==> config.mk <==
export PLATFORM = ihp-sg13g2
export DESIGN_NAME = typed_word_deser_flat
export DESIGN_NICKNAME = d
export VERILOG_FILES = /design/src/rtl/typed_word_deser_if.sv /design/src/rtl/typed_word_deser.sv /design/src/flat_wrapper.sv
export SDC_FILE = /design/constraint.sdc
export NUM_CORES = 1
export LEC_CHECK = 0
export ABC_AREA = 1
export ABC_CLOCK_PERIOD_IN_PS = 1400
export BUFFER_PORTS_ARGS = -buffer_cell sg13g2_buf_2
export CORE_ASPECT_RATIO = 1.4
export CORE_MARGIN = 17
export CORE_UTILIZATION = 47
export DETAILED_ROUTE_END_ITERATION = 10
export HOLD_SLACK_MARGIN = 0.03
export PLACE_DENSITY = 0.88
export SYNTH_ARGS = -nofsm -noshare
export SYNTH_HDL_FRONTEND = slang
export SYNTH_SLANG_ARGS = --single-unit
==> constraint.sdc <==
create_clock -name clk -period 1.4 [get_ports clk]
set_input_delay 0.21 -clock clk [delete_from_list [all_inputs] [get_ports clk]]
set_output_delay 0.21 -clock clk [all_outputs]
set_load 0.01 [all_outputs]
==> src/rtl/typed_word_deser_if.sv <==
// Link-side and consumer-side handshake bundle for the typed-record deserializer.
// A transfer happens on a rising clk edge exactly when valid && ready; the sender holds data stable while valid && !ready.
interface typed_word_deser_if #(
  parameter int DATA_W = 8,
  parameter int W      = 32
);
  logic              in_valid;
  logic              in_ready;
  logic [DATA_W-1:0] in_data;
  logic              in_sof;
  logic              out_valid;
  logic              out_ready;
  logic [W-1:0]      out_data;
  logic [2:0]        out_mode;
  logic              out_mode_err;

  modport master (
    output in_valid, in_data, in_sof, out_ready,
    input  in_ready, out_valid, out_data, out_mode, out_mode_err
  );

  modport slave (
    input  in_valid, in_data, in_sof, out_ready,
    output in_ready, out_valid, out_data, out_mode, out_mode_err
  );
endinterface

==> src/rtl/typed_word_deser.sv <==
// Reassembles sof-framed link beats (MSB beat first) into one record word and
// exposes its 3-bit mode field with an illegal-mode flag.
module typed_word_deser #(
  parameter int DATA_W   = 8,
  parameter int NB_BEATS = 4,
  parameter int MODE_MAX = 3
) (
  input  logic                 clk,
  input  logic                 rst,
  typed_word_deser_if.slave    bus,
  output logic                 err_drop,
  output logic                 err_resync,
  output logic [15:0]          frame_cnt,
  output logic [1:0]           dbg_state
);
  localparam int W     = NB_BEATS * DATA_W;
  localparam int CNT_W = (NB_BEATS > 1) ? $clog2(NB_BEATS) : 1;

  typedef enum logic [1:0] {
    IDLE    = 2'd0,
    COLLECT = 2'd1,
    FULL    = 2'd2
  } state_t;

  state_t           state;
  logic [CNT_W-1:0] cnt;
  logic [W-1:0]     data_q;
  logic             out_valid_q;
  logic [W-1:0]     slot0_word;
  logic [W-1:0]     merged_word;
  logic             last_slot;

  // slot0_word starts a fresh record; merged_word drops the beat into slot cnt.
  always_comb begin
    slot0_word = '0;
    slot0_word[W-1 -: DATA_W] = bus.in_data;
    merged_word = data_q;
    for (int i = 0; i < NB_BEATS; i++) begin
      if (i == int'(cnt)) merged_word[W-1-i*DATA_W -: DATA_W] = bus.in_data;
    end
    last_slot = (int'(cnt) == NB_BEATS - 1);
  end

  always_ff @(posedge clk) begin
    if (rst) begin
      state       <= IDLE;
      cnt         <= '0;
      out_valid_q <= 1'b0;
      data_q      <= '0;
      err_drop    <= 1'b0;
      err_resync  <= 1'b0;
      frame_cnt   <= '0;
    end else begin
      err_drop   <= 1'b0;
      err_resync <= 1'b0;
      case (state)
        IDLE: begin
          if (bus.in_valid) begin
            if (bus.in_sof) begin
              data_q <= slot0_word;
              if (NB_BEATS == 1) begin
                state       <= FULL;
                out_valid_q <= 1'b1;
                cnt         <= '0;
              end else begin
                state <= COLLECT;
                cnt   <= CNT_W'(1);
              end
            end else begin
              err_drop <= 1'b1;
            end
          end
        end
        COLLECT: begin
          if (bus.in_valid) begin
            if (bus.in_sof) begin
              // Restart: the partial record is abandoned, not delivered.
              data_q     <= slot0_word;
              cnt        <= CNT_W'(1);
              err_resync <= 1'b1;
            end else begin
              data_q <= merged_word;
              if (last_slot) begin
                state       <= FULL;
                out_valid_q <= 1'b1;
                cnt         <= '0;
              end else begin
                cnt <= cnt + 1'b1;
              end
            end
          end
        end
        FULL: begin
          if (bus.out_ready) begin
            state       <= IDLE;
            out_valid_q <= 1'b0;
            cnt         <= '0;
            frame_cnt   <= frame_cnt + 16'd1;
          end
        end
        default: begin
          state       <= IDLE;
          out_valid_q <= 1'b0;
          cnt         <= '0;
        end
      endcase
    end
  end

  // in_ready is a pure state decode so out_ready never reaches it.
  assign bus.in_ready     = (state != FULL);
  assign bus.out_valid    = out_valid_q;
  assign bus.out_data     = data_q;
  assign bus.out_mode     = data_q[W-1 -: 3];
  assign bus.out_mode_err = out_valid_q && (bus.out_mode > 3'(MODE_MAX));
  assign dbg_state        = state;
endmodule

==> src/flat_wrapper.sv <==
// flat-port wrapper written by rule: the top's interface ports become plain ports
module typed_word_deser_flat 
#(
  parameter int DATA_W   = 8,
  parameter int NB_BEATS = 4,
  parameter int MODE_MAX = 3
)
  (clk, rst, err_drop, err_resync, frame_cnt, dbg_state, bus_in_valid, bus_in_data, bus_in_sof, bus_out_ready, bus_in_ready, bus_out_valid, bus_out_data, bus_out_mode, bus_out_mode_err);
  typed_word_deser_if #(.DATA_W(DATA_W)) bus_i ();
  input  logic clk;
  input  logic rst;
  output logic err_drop;
  output logic err_resync;
  output logic [15:0] frame_cnt;
  output logic [1:0] dbg_state;
  input wire logic [$bits(bus_i.in_valid)-1:0] bus_in_valid;
  input wire logic [$bits(bus_i.in_data)-1:0] bus_in_data;
  input wire logic [$bits(bus_i.in_sof)-1:0] bus_in_sof;
  input wire logic [$bits(bus_i.out_ready)-1:0] bus_out_ready;
  output wire logic [$bits(bus_i.in_ready)-1:0] bus_in_ready;
  output wire logic [$bits(bus_i.out_valid)-1:0] bus_out_valid;
  output wire logic [$bits(bus_i.out_data)-1:0] bus_out_data;
  output wire logic [$bits(bus_i.out_mode)-1:0] bus_out_mode;
  output wire logic [$bits(bus_i.out_mode_err)-1:0] bus_out_mode_err;
  assign bus_i.in_valid = bus_in_valid;
  assign bus_i.in_data = bus_in_data;
  assign bus_i.in_sof = bus_in_sof;
  assign bus_i.out_ready = bus_out_ready;
  assign bus_in_ready = bus_i.in_ready;
  assign bus_out_valid = bus_i.out_valid;
  assign bus_out_data = bus_i.out_data;
  assign bus_out_mode = bus_i.out_mode;
  assign bus_out_mode_err = bus_i.out_mode_err;
  typed_word_deser #(.DATA_W(DATA_W), .NB_BEATS(NB_BEATS), .MODE_MAX(MODE_MAX)) u_core (.clk(clk), .rst(rst), .bus(bus_i), .err_drop(err_drop), .err_resync(err_resync), .frame_cnt(frame_cnt), .dbg_state(dbg_state));
endmodule
After elaboration in Yosys (flattened, before gate mapping)
Cells that the tools add are included.

word-level totals
  register bits after elaboration = 55
  input port bits = 13
  output and inout port bits = 58
  word-level logic and storage cells = 74

cells by class
  add/sub/neg operators = 2
  $lt $le $gt $ge = 1
  equality and inequality tests = 17
  multiplexer cells = 27
  bitwise logic cells = 3
  reduce and logical (&&, ||, !) cells = 14

operator list
  cell                     number
  $mux W32                 4
  $pmux W32 S2             1
  $mux W8                  4
  $reduce_and A5 Y1        5
  $mux W2                  9
  $add A16 B1 Y16 const B  1
  $ne A2 B2 Y1 const B     6
  $ne A3 B2 Y1 const B     4
  $pmux W2 S3              2
  $mux W1                  6
  $reduce_and A6 Y1        1
  $reduce_or A3 Y1         2
  $eq A2 B1 Y1 const B     2
  $eq A2 B2 Y1 const A     2
  $logic_not A2 Y1         2
  $reduce_and A4 Y1        1
  $gt A3 B2 Y1 const B     1
  $not A1 Y1               3
  $pmux W1 S3              1
  $add A2 B1 Y2 const B    1
  $eq A1 B2 Y1 const A     1
  $eq A2 B2 Y1 const B     1
  $ne A2 B1 Y1 const B     1
  $reduce_and A2 Y1        1
  other kinds (2)          2

Depth between registers and ports, before layout
Gate-level depths: netlist of the first run.

  depth after elaboration = 5
  gate-level depth with buffers = 11

Worst setup path after synthesis of the first run
Ideal clock, no wire load.

  kind = reg-to-reg
  start = register u_core.state[1] (netlist: u_core.dbg_state[1])
  end = register u_core.frame_cnt[13]
  library setup time = 0.130 ns
  arrival = 1.297 ns
  data required time = 1.270 ns
  slack = -0.027 ns
  cell stages (with the launch flop) = 10
  path buffers = 0
  path through = dfrbpq_1 > nand3_1 > nor2_2 > nand4_1 > nor3_2 > nand4_1 > nor2_1 > and2_1 > nor2_1 > nor3_1

between the ends
  longest elaborated chain between the ends = 2

ends and longest elaborated chain
  what                                RTL line                RTL
  start: declaration                  typed_word_deser.sv:25  state_t state;
  start signal: assignment            typed_word_deser.sv:46  state <= IDLE;
  start signal: assignment            typed_word_deser.sv:62  state <= FULL;
  start signal: assignment            typed_word_deser.sv:66  state <= COLLECT;
  $eq A2 B2 Y1                        typed_word_deser.sv:56  case (state)
  $reduce_and A2 Y1 (no source line)  -
  end signal: assignment              typed_word_deser.sv:98  frame_cnt <= frame_cnt + 16'd1;
  end: declaration                    typed_word_deser.sv:13  output logic [15:0] frame_cnt,

Every way passes these cells.
A chain may end at the register's enable or synchronous reset.

Final worst setup path of the first run
  start = register u_core.state[0] (netlist: u_core.dbg_state[0])
  end = register u_core.frame_cnt[14]

Same word-level chain as after synthesis.

==> results of run 1 <==
[flip-flops by register name, summed over array words and instances, names as in the netlist]
signal and cells:
u_core.bus.out_data 32, u_core.err_resync 1, u_core.frame_cnt 16, u_core.err_drop 1, u_core.dbg_state 2, u_core.cnt 2, u_core.bus.out_valid 1
[where the power goes]
group	internal (mW)	total (mW)	switching (mW)
Combinational	0.117	0.307	0.190
Sequential	2.24	2.27	0.0332
Clock	0.287	0.634	0.346
[critical path: stages, from the launching register on]
cell and delay, ns:
dfrbpq_2 0.20, inv_4 0.03, nand3_1 0.11, nor2_2 0.08
nand4_1 0.16, nor3_2 0.12, nand4_1 0.13, buf_2 0.11
nor3_2 0.12, buf_1 0.11, o21ai_1 0.05, nor2b_1 0.06
[layout make-up]
class / count / share of cell area
clock inverter: 1 / 0.000929
inverter: 45 / 0.0433
clock buffer: 15 / 0.0297
multi-input combinational: 161 / 0.246
timing repair buffer: 104 / 0.152
sequential: 55 / 0.460
tie: 55 / 0.0681
[cell usage in the layout (no fill, tap or decap)]
master	netlist	final
nand2b_1	2	2
inv_1	44	43
nand2_1	21	19
o21ai_1	41	41
dfrbpq_2	0	2
and2_1	2	2
nor4_1	1	1
buf_2	0	74
nor2b_2	0	4
nor3_2	2	2
a21oi_1	38	38
nor2_1	21	19
buf_4	0	9
nor3_1	14	14
buf_1	11	36
nand2_2	0	2
dfrbpq_1	55	53
inv_4	1	1
nor2b_1	9	5
nand4_1	3	3
tiehi	1	55
inv_2	0	2
nand3_1	5	5
nor2_2	1	3
and3_1	1	1
[synthesized netlist by cell type (all sizes together)]
| cell | instances |
|---|---|
| nand3 | 5 |
| buf | 11 |
| and3 | 1 |
| nand2 | 21 |
| nor4 | 1 |
| nor3 | 16 |
| and2 | 2 |
| a21oi | 38 |
| nand4 | 3 |
| inv | 45 |
| tiehi | 1 |
| nand2b | 2 |
| o21ai | 41 |
| nor2b | 9 |
| nor2 | 22 |
| dfrbpq | 55 |
[logic make-up after synthesis]
| kind of cell | after synthesis | share of synthesized area |
|---|---|---|
| compound gates | 79 | 0.161 |
| buf+inv | 56 | 0.0743 |
| flops | 55 | 0.606 |
| other cells | 1 | 0.00163 |
| simple gates | 82 | 0.156 |
[layer usage]
layer / vias up / routed length [um]
Metal2: 881 / 4930
Metal1: 1202 / -
Metal4: 2 / 199
Metal3: 40 / 3440
Metal5: - / 3
[through the flow]
stage          setup TNS [ns]  total power, mW   util  instances
5_1_grt                -0.630             3.33  0.655        436
6_report             -0.00309             3.21  0.655        436
2_1_floorplan         -0.0276             2.46      -        327
3_3_place_gp                0             2.60  0.629        417
3_5_place_dp           -0.259             2.61  0.629        417
4_1_cts                     0             3.23  0.649        433
[repair_timing]
| item | 4_1_cts | 5_1_grt |
|---|---|---|
| setup buffers | 0 | 3 |
| setup endpoints to repair | 4 | 32 |
| pin swaps | 1 | 0 |
| gates resized for setup | 0 | 11 |
[final timing paths]
path | start | end | slack [ns] | depth (start not counted)
setup / recovery | u_core.dbg_state[0] | u_core.frame_cnt[14] | -0.003 | 11
setup reg to reg | u_core.dbg_state[0] | u_core.frame_cnt[14] | -0.003 | 11
hold reg to reg | u_core.bus.out_data[19] | u_core.bus.out_data[19] | 0.29 | 2
hold / removal | rst | u_core.frame_cnt[4] | 0.13 | 2
==> summary.txt, run 1 <==
Status
  • Outcome: finished, violations left
  • Failing checks: negative setup slack

Power
  • Pwr Density: 549 nW/um^2
  • VDD IR-drop max: 7.80 mV
  • Lkg Pwr: 216 nW

STA
  • Final-report hold violation count: 0
  • Setup WS post-layout: -0.00309 ns
  • Max Fclk: 713 MHz
  • Finish-stage setup viols: 1
  • RSZ-0062 raised after global routing: yes
  • Slew Viols, Final: 0
  • Worst hold margin: 0.132 ns
  • Max-fanout violation count: 0
  • Rel. slew slack: 0.917
  • Tmin final: 1.40 ns
  • Worst Skew: 0.00936 ns
  • Fin crit share: 1.00
  • Slew of the pin with the lowest slew margin: 0.208 ns

Placement
  • Port bufs: 70
  • Placer's final routability congestion estimate: 0.532
  • DP Worst Slack: -0.0685 ns
  • Detailed Place HPWL: 7.14 mm
  • Area after DPL: 5620 sq um

CTS
  • Reg clk slew, reported paths: 0.06 ns
  • Root Buffer: buf_4
  • CTS sink cnt: 55
  • Worst-Skew Late Latency: 0.24 ns
  • H-tree depth: 3
  • CTS tree: built
  • Num CTS Buffers: 9
  • Longest Clk Path Bufs: 2
  • Hold_buf cts: 0

Min path
  • Hold crit path type: in -> reg

Critical path
  • Data arrival, critical path: 1.52 ns
  • CP Capture Type: flip-flop
  • Startpoint Class: flip-flop
  • Critical path class: reg -> reg
  • Crit path required time: 1.52 ns
  • Crit-path max FO: 4

Logic synthesis
  • Seq/Total Area, Yosys: 0.606
  • Post-Synthesis Cell Area: 4440 sq um
  • Cells after synthesis: 273
  • Distinct cells, synth: 19
  • Top-area cell type share of the netlist area: 0.606
  • Synth Register Bits: 55
  • Synth area leader: dfrbpq_1
  • Ys Warns: 1
  • Avg Cell Area, Syn: 16.3 sq um
  • Synth area leaders: dfrbpq_1 (61%), o21ai_1 (8.4%), a21oi_1 (7.8%)

Drt
  • DRT iter0 DRCs: 139
  • Total wire length: 8.57 mm
  • Routed Antenna Nets: 0
  • Avg WL per Cell: 19.6 um
  • DRT Pass-1 Iters: 4
  • Vias/cell: 4.87
  • Drc violations: 0
  • Routed via count: 2125

Global routing
  • Tot GR Track Use: 0.0723
  • Most Crowded Layer GR: Metal2
  • Remaining global-route overflow: 0
  • Largest net degree at the start of global routing: 9
  • First-pass GRT wire length: 13.7 mm
  • Metal4 Use GR: 0
  • Initial antenna violation count: 0
  • Metal2 usage: 0.205
  • Vias in the first global route: 2206
  • Metal3 Track Usage GR: 0.0998

Layout
  • Register area: 2700 sq um
  • # nets final: 444
  • Fill count: 483
  • Area delta synth->final: 31.9%
  • Multi-input gate area in the final layout: 1440 sq um
  • Final instance area: 5860 sq um
  • Ant. Diodes: 0
  • Layout cell share with drive strength beyond 1: 0.227

Run
  • Max_cap viols: 0

Floorplanning
  • Effective utilization at floorplan: 0.497
  • Taps Inserted: 0
  • Row count: 29
  • Die H: 149 um
  • Die Wd: 116 um
  • I/O pin cnt: 71
  • Die ar.: 17300 sq um
  • Core area: 8940 sq um
Note: power is estimated with default switching activity, not from simulation.
==> inputs of run 2 (changes only) <==
--- a/config.mk
+++ b/config.mk
@@ -7,7 +7,7 @@
 export LEC_CHECK = 0
 export ABC_AREA = 1
 export ABC_CLOCK_PERIOD_IN_PS = 1400
-export BUFFER_PORTS_ARGS = -buffer_cell sg13g2_buf_2
+export BUFFER_PORTS_ARGS = -buffer_cell sg13g2_buf_4
 export CORE_ASPECT_RATIO = 1.4
 export CORE_MARGIN = 17
 export CORE_UTILIZATION = 47
==> run 2 against run 1 <==
Compared with the run above:
- critical endpoint unchanged
- final cell count up 3.2%
- routed wire length increased by 11%
- maximum frequency is 8.3% lower
- the run still ends with negative setup slack unresolved
- highest routed layer unchanged
- critical path type unchanged
- worst setup slack lost 0.13 ns
- die area did not move
- clock power about the same
- combinational power is 19% higher
- largest power group unchanged
- global-route usage up 0.26 points
- design area is 9.4% higher
==> summary.txt, run 2 (synthesis results as in run 1) <==
Status
  • Outcome: finished, violations left
  • Failing checks: negative setup slack

Layout
  • Ant. Diodes: 0 (unchanged)
  • Commonest non-fill, non-tap cell in the layout: buf_4
  • Area delta synth->final: 44.3%
  • Layout cell share with drive strength beyond 1: 0.258 (+0.0307)
  • Fill count: 424 (-12%)
  • Most frequent cells in the layout: buf_4 (79), tiehi (55), dfrbpq_1 (53)
  • # nets final: 458 (+3.2%)
  • Multi-input gate area in the final layout: 1480 sq um (+2.8%)
  • Register area: 2700 sq um (unchanged)
  • Max reg flops: 32 (unchanged)

Power
  • Internal power: 2.70 mW (+2.0%)
  • Switch share: 0.177 (-0.000424)
  • Part of the power in the clock network: 0.193 (-0.004)
  • Lkg Pwr: 200 nW (-7.2%)
  • VDD IR-drop max: 6.86 mV (-12%)
  • Flop pwr share: 0.695 (-0.012)
  • Power share of the combinational group: 0.112 (+0.016)
  • Pwr Density: 511 nW/um^2 (-6.8%)
  • Switch Pwr: 0.579 mW (+1.7%)

Critical path
  • Startpoint Class: flip-flop
  • CP Capture Type: flip-flop
  • Critical path class: reg -> reg
  • Cells on worst reg2reg path: 12 (+1)
  • Data arrival, critical path: 1.64 ns (+0.12 ns)
  • Crit path required time: 1.51 ns (about the same)
  • Crit-path max FO: 3 (-1)
  • Reg2reg setup slack: -0.13 ns (-0.13 ns)
  • Launch point of the worst reg-to-reg path: u_core.dbg_state[0]
  • Reg2reg end: u_core.frame_cnt[14]

Global routing
  • Vias in the first global route: 2141 (-2.9%)
  • Largest net degree at the start of global routing: 9 (unchanged)
  • Remaining global-route overflow: 0 (unchanged)
  • Tot GR Track Use: 0.0749 (+0.00261)
  • Initial antenna violation count: 0 (unchanged)
  • First-pass GRT wire length: 14.0 mm (+1.9%)

CTS
  • CTS sink cnt: 55 (unchanged)
  • Reg clk slew, reported paths: 0.06 ns (about the same)
  • CTS tree: built
  • Root Buffer: buf_4
  • H-tree depth: 3 (unchanged)
  • Worst-Skew Late Latency: 0.24 ns (about the same)
  • Hold_buf cts: 0 (unchanged)
  • Num CTS Buffers: 9 (unchanged)
  • Longest Clk Path Bufs: 2 (unchanged)

Drt
  • Vias/cell: 5.07 (+4.0%)
  • Avg WL per Cell: 21.1 um (+7.5%)
  • Routed via count: 2282 (+7.4%)
  • Drc violations: 0 (unchanged)
  • DRT iter0 DRCs: 161 (+16%)
  • DRT Pass-1 Iters: 4 (unchanged)
  • Total wire length: 9.51 mm (+11%)
  • Routed Antenna Nets: 0 (unchanged)

Placement
  • Port bufs: 70 (unchanged)
  • Detailed Place HPWL: 7.41 mm (+3.9%)
  • Placer's final routability congestion estimate: 0.529 (-0.47%)

Floorplanning
  • Taps Inserted: 0 (unchanged)
  • Row count: 29 (unchanged)
  • Core area: 8940 sq um (unchanged)
  • Die Wd: 116 um (unchanged)
  • Die H: 149 um (unchanged)
  • Effective utilization at floorplan: 0.497 (unchanged)
  • Die ar.: 17300 sq um (unchanged)
  • I/O pin cnt: 71 (unchanged)

STA
  • Finish-stage setup viols: 5 (+4)
  • RSZ-0062 raised after global routing: yes
  • Max Fclk: 654 MHz (-8.3%)
  • Slew of the pin with the lowest slew margin: 0.233 ns (+0.0245 ns)
  • Slew Viols, Final: 0 (unchanged)
  • Final-report hold violation count: 0 (unchanged)
  • Setup WS post-layout: -0.130 ns (-0.127 ns)
  • Fin crit share: 1.09 (+0.0904)
  • Max-fanout violation count: 0 (unchanged)
  • Tmin final: 1.53 ns (+0.127 ns)
  • Post-Route Setup TNS: -0.502 ns (-0.499 ns)
  • Worst hold margin: 0.118 ns (-0.0134 ns)
  • Worst Skew: 0.00780 ns (-0.00156 ns)
  • Rel. slew slack: 0.907 (-0.00979)

Min path
  • Hold crit path type: in -> reg
  • Hold path endpoint: u_core.bus.out_data[18]
  • Hold Crit Depth: 2 (unchanged)
  • Hold Startpoint: rst

Run
  • Max_cap viols: 0 (unchanged)
==> run 2: changes by cell type in the layout (fill, tap and decap cells not counted), sizes merged <==
cell	delta
buf	+14
==> run 2: final cells by class <==
type	instances	share of cell area
Sequential cell	55	0.421
Multi-Input combinational cell	161	0.231
Timing Repair Buffer	118	0.218
Tie cell	55	0.0623
Inverter	45	0.0402
Clock buffer	15	0.0272
Clock inverter	1	0.000849
==> run 2: repair_timing <==
| action | 4_1_cts | 5_1_grt |
|---|---|---|
| endpoints found under the setup margin | 3 | 35 |
| setup buffers | 7 | 16 |
| pin swaps | 1 | 8 |
| resized for setup | 3 | 23 |
==> run 2: per-layer routing <==
metal,wire length [um],GRT usage
Metal5,15,0
Metal3,3680,0.101
Metal2,5520,0.214
Metal4,295,0.00169
==> run 2: worst max-delay path, stage by stage, from the launching register on <==
cell and delay, ns:
dfrbpq_2 0.21, inv_4 0.03, nand3_1 0.11, nor2_2 0.09
nand4_1 0.15, buf_1 0.11, nor3_2 0.09, nand4_1 0.10
buf_2 0.11, nor3_2 0.14, buf_2 0.13, o21ai_1 0.06
nor2b_1 0.07
==> run 2: worst max-delay path by stage <==
stage | cells past startpoint | slack, ns | start | end
2_1_floorplan | 9 | -0.01 | u_core.dbg_state[1] | u_core.frame_cnt[13]
6_report | 12 | -0.13 | u_core.dbg_state[0] | u_core.frame_cnt[14]
4_1_cts | 11 | -0.01 | u_core.dbg_state[0] | u_core.frame_cnt[15]
3_5_place_dp | 11 | -0.08 | bus_out_ready | u_core.frame_cnt[15]
3_3_place_gp | 11 | 0.03 | bus_out_ready | u_core.frame_cnt[14]
5_1_grt | 13 | -0.23 | u_core.dbg_state[0] | u_core.frame_cnt[15]
==> run 2: through the flow <==
stage                     std cells  power [mW]  utilization  worst slack, ns  instance area (sq um)
after floorplan                 327        2.46            -          -0.0148                   4840
after global placement          415        2.65        0.672           0.0348                   6010
after detailed placement        415        2.67        0.672          -0.0788                   6010
after CTS                       438        3.28        0.699          -0.0127                   6250
after global routing            450        3.39        0.717           -0.233                   6410
final                           450        3.28        0.717           -0.130                   6410
==> run 2: power by group through the flow <==
stage	clock network, mW	logic (mW)	registers, mW
floorplan	0	0.143	2.32
global placement	0	0.344	2.31
detailed placement	0	0.356	2.31
CTS	0.648	0.358	2.28
global route	0.700	0.405	2.28
finish	0.634	0.366	2.28
==> inputs of run 3 (changes only) <==
==> constraint.sdc (replaced) <==
create_clock -name clk -period 1.4 [get_ports clk]
set_input_delay 0.21 -clock clk [delete_from_list [all_inputs] [get_ports clk]]
set_output_delay 0.21 -clock clk [all_outputs]
set_load 0.005 [all_outputs]
==> run 3 against run 2 <==
Compared with the run above:
- global-route usage down 0.18 points
- flip-flop and latch count unchanged
- first-iteration DRC count down 44%
- critical endpoint is now u_core.frame_cnt[13]
- routed wire length down 5.0%
- core utilization down 2.5 points
- clock power down 2%
- the flow now finishes without violations
- sequential share of layout area up 1.5 points
- register-to-register slack better by 0.13 ns
- worst setup slack better by 0.13 ns
- critical path depth unchanged
- clock-buffer cell count unchanged
- hold slack better by 0.012 ns
==> summary.txt, run 3 (synthesis results as in run 1) <==
Floorplanning
  • Row count: 29 (unchanged)
  • Core area: 8940 sq um (unchanged)
  • Die H: 149 um (unchanged)
  • Effective utilization at floorplan: 0.497 (unchanged)
  • Die Wd: 116 um (unchanged)
  • Taps Inserted: 0 (unchanged)
  • Die ar.: 17300 sq um (unchanged)
  • I/O pin cnt: 71 (unchanged)

STA
  • Worst hold margin: 0.130 ns (+0.0121 ns)
  • Worst Skew: 0.00804 ns (+0.000241 ns)
  • Slew of the pin with the lowest slew margin: 0.195 ns (-0.0377 ns)
  • Finish-stage setup viols: 0 (-5)
  • Max-fanout violation count: 0 (unchanged)
  • Final-report hold violation count: 0 (unchanged)
  • Fin crit share: 0.996 (-0.0962)
  • Slew Viols, Final: 0 (unchanged)
  • Tmin final: 1.39 ns (-0.135 ns)
  • Rel. slew slack: 0.922 (+0.0150)
  • RSZ-0062 raised after global routing: yes
  • Setup WS post-layout: 0.00506 ns (+0.135 ns)
  • Max Fclk: 717 MHz (+9.7%)

Global routing
  • Initial antenna violation count: 0 (unchanged)
  • Metal2 usage: 0.215 (+0.00141)
  • Tot GR Track Use: 0.0730 (-0.00184)
  • Remaining global-route overflow: 0 (unchanged)
  • Metal3 Track Usage GR: 0.0951 (-0.00610)
  • Metal4 Use GR: 0 (-0.00169)
  • First-pass GRT wire length: 13.9 mm (-0.88%)
  • Vias in the first global route: 2078 (-2.9%)
  • Most Crowded Layer GR: Metal2
  • Largest net degree at the start of global routing: 9 (unchanged)

CTS
  • CTS tree: built
  • CTS sink cnt: 55 (unchanged)
  • Num CTS Buffers: 9 (unchanged)
  • Longest Clk Path Bufs: 2 (unchanged)
  • Root Buffer: buf_4
  • Reg clk slew, reported paths: 0.05 ns (about the same)
  • H-tree depth: 3 (unchanged)
  • Worst-Skew Late Latency: 0.23 ns (about the same)

Layout
  • Commonest non-fill, non-tap cell in the layout: buf_4
  • Layout cell share with drive strength beyond 1: 0.218 (-0.0397)
  • Register area: 2700 sq um (about the same)
  • Ant. Diodes: 0 (unchanged)
  • Non-filler cells, final: 431 (-4.2%)
  • Max reg flops: 32 (unchanged)
  • Multi-input gate area in the final layout: 1420 sq um (-3.9%)
  • Most frequent cells in the layout: buf_4 (80), tiehi (55), dfrbpq_1 (52)
  • Finished Core Util: 0.692 (-0.0245)
  • Area delta synth->final: 39.4%
  • Fill count: 441 (+4.0%)
  • # nets final: 439 (-4.1%)

Critical path
  • Crit path required time: 1.50 ns (about the same)
  • Critical path's largest stage delay: 0.20 ns (about the same)
  • Slowest-stage cell, CP: dfrbpq_2
  • Worst Path Buf+Inv: 3 (-1)
  • Startpoint Class: flip-flop
  • CP delay by family, top: simple AND/OR/NAND/NOR gates
  • CP Capture Type: flip-flop
  • Data arrival, critical path: 1.50 ns (-0.14 ns)
  • Critical path class: reg -> reg
  • CP Cell Sequence: inv_4 -> nand3_1 -> nor2_2 -> nand4_1 -> nor3_2 -> nand4_1 -> buf_2 -> buf_2 -> nor2_2 -> and2_1 -> nor2_1 -> nor3_1
  • Crit-path max FO: 4 (+1)

Power
  • Part of the power in the clock network: 0.192 (about the same)
  • VDD IR-drop max: 6.35 mV (-7.5%)
  • Flop pwr share: 0.705 (+0.010)
  • Power, Total: 3.23 mW (-1.4%)
  • Lkg Pwr: 209 nW (+4.4%)
  • Power share of the combinational group: 0.103 (-0.009)
  • Internal power: 2.69 mW (-0.28%)
  • Switch share: 0.167 (-0.00942)
  • Pwr Density: 522 nW/um^2 (+2.1%)
  • Switch Pwr: 0.541 mW (-6.7%)

Drt
  • Routed via count: 2146 (-6.0%)
  • Avg WL per Cell: 20.9 um (-0.86%)
  • Total wire length: 9.03 mm (-5.0%)
  • Drc violations: 0 (unchanged)
  • Vias/cell: 4.98 (-1.8%)
  • DRT iter0 DRCs: 90 (-44%)
  • Routed Antenna Nets: 0 (unchanged)
  • DRT Pass-1 Iters: 4 (unchanged)

Placement
  • Dpl cells: 409 (-1.4%)
  • Port bufs: 70 (unchanged)
  • Detailed Place HPWL: 7.43 mm (+0.23%)
  • Placer's final routability congestion estimate: 0.539 (+1.9%)
  • DP Worst Slack: -0.0815 ns (-0.00275 ns)

Min path
  • Hold crit path type: in -> reg

Status
  • Outcome: completed

Run
  • Max_cap viols: 0 (unchanged)
## run 3: stage by stage
stage                      TNS, ns  cell area [sq um]
after floorplan                  0               4840
after global placement    -0.00159               5950
after detailed placement    -0.173               5950
after CTS                        0               6140
after global routing        -0.435               6190
final                            0               6190
## run 3: path summary, 6_finish.rpt
check / depth (start not counted) / start / end / slack (ns)
setup / recovery: 12 / u_core.dbg_state[0] / u_core.frame_cnt[13] / 0.005
hold / removal: 2 / rst / u_core.dbg_state[1] / 0.13
setup reg to reg: 12 / u_core.dbg_state[0] / u_core.frame_cnt[13] / 0.005
hold reg to reg: 2 / u_core.bus.out_data[17] / u_core.bus.out_data[17] / 0.30
## run 3: cell type report
type	count	share of cell area
clock inverter	1	0.000879
multi-input combinational	161	0.230
inverter	45	0.0404
clock buffer	15	0.0281
tie	55	0.0645
timing repair buffer	99	0.200
sequential	55	0.436
## run 3: power by group through the flow
stage / Clock [mW] / Sequential (mW) / Combinational [mW]
finish: 0.619 / 2.28 / 0.333
global route: 0.696 / 2.28 / 0.374
CTS: 0.636 / 2.28 / 0.332
detailed placement: 0 / 2.31 / 0.331
global placement: 0 / 2.31 / 0.320
floorplan: 0 / 2.30 / 0.141
## run 3: worst reg2reg max path: stages, from the launching register on
cell and delay (ns):
dfrbpq_2 0.20, inv_4 0.03, nand3_1 0.09, nor2_2 0.07
nand4_1 0.17, nor3_2 0.14, nand4_1 0.10, buf_2 0.11
buf_2 0.08, nor2_2 0.06, and2_1 0.10, nor2_1 0.04
nor3_1 0.07
## run 3: routing by layer
metal / wire, um / share of wire
Metal5: 0 / 0
Metal4: 406 / 0.045
Metal3: 3410 / 0.38
Metal2: 5210 / 0.58
## run 3: repair_timing
action                     4_1_cts  5_1_grt
hold buffers                     0        0
pin swaps                        0        5
setup endpoints to repair        1       23
gates resized for setup          0        7
setup buffers                    1        5
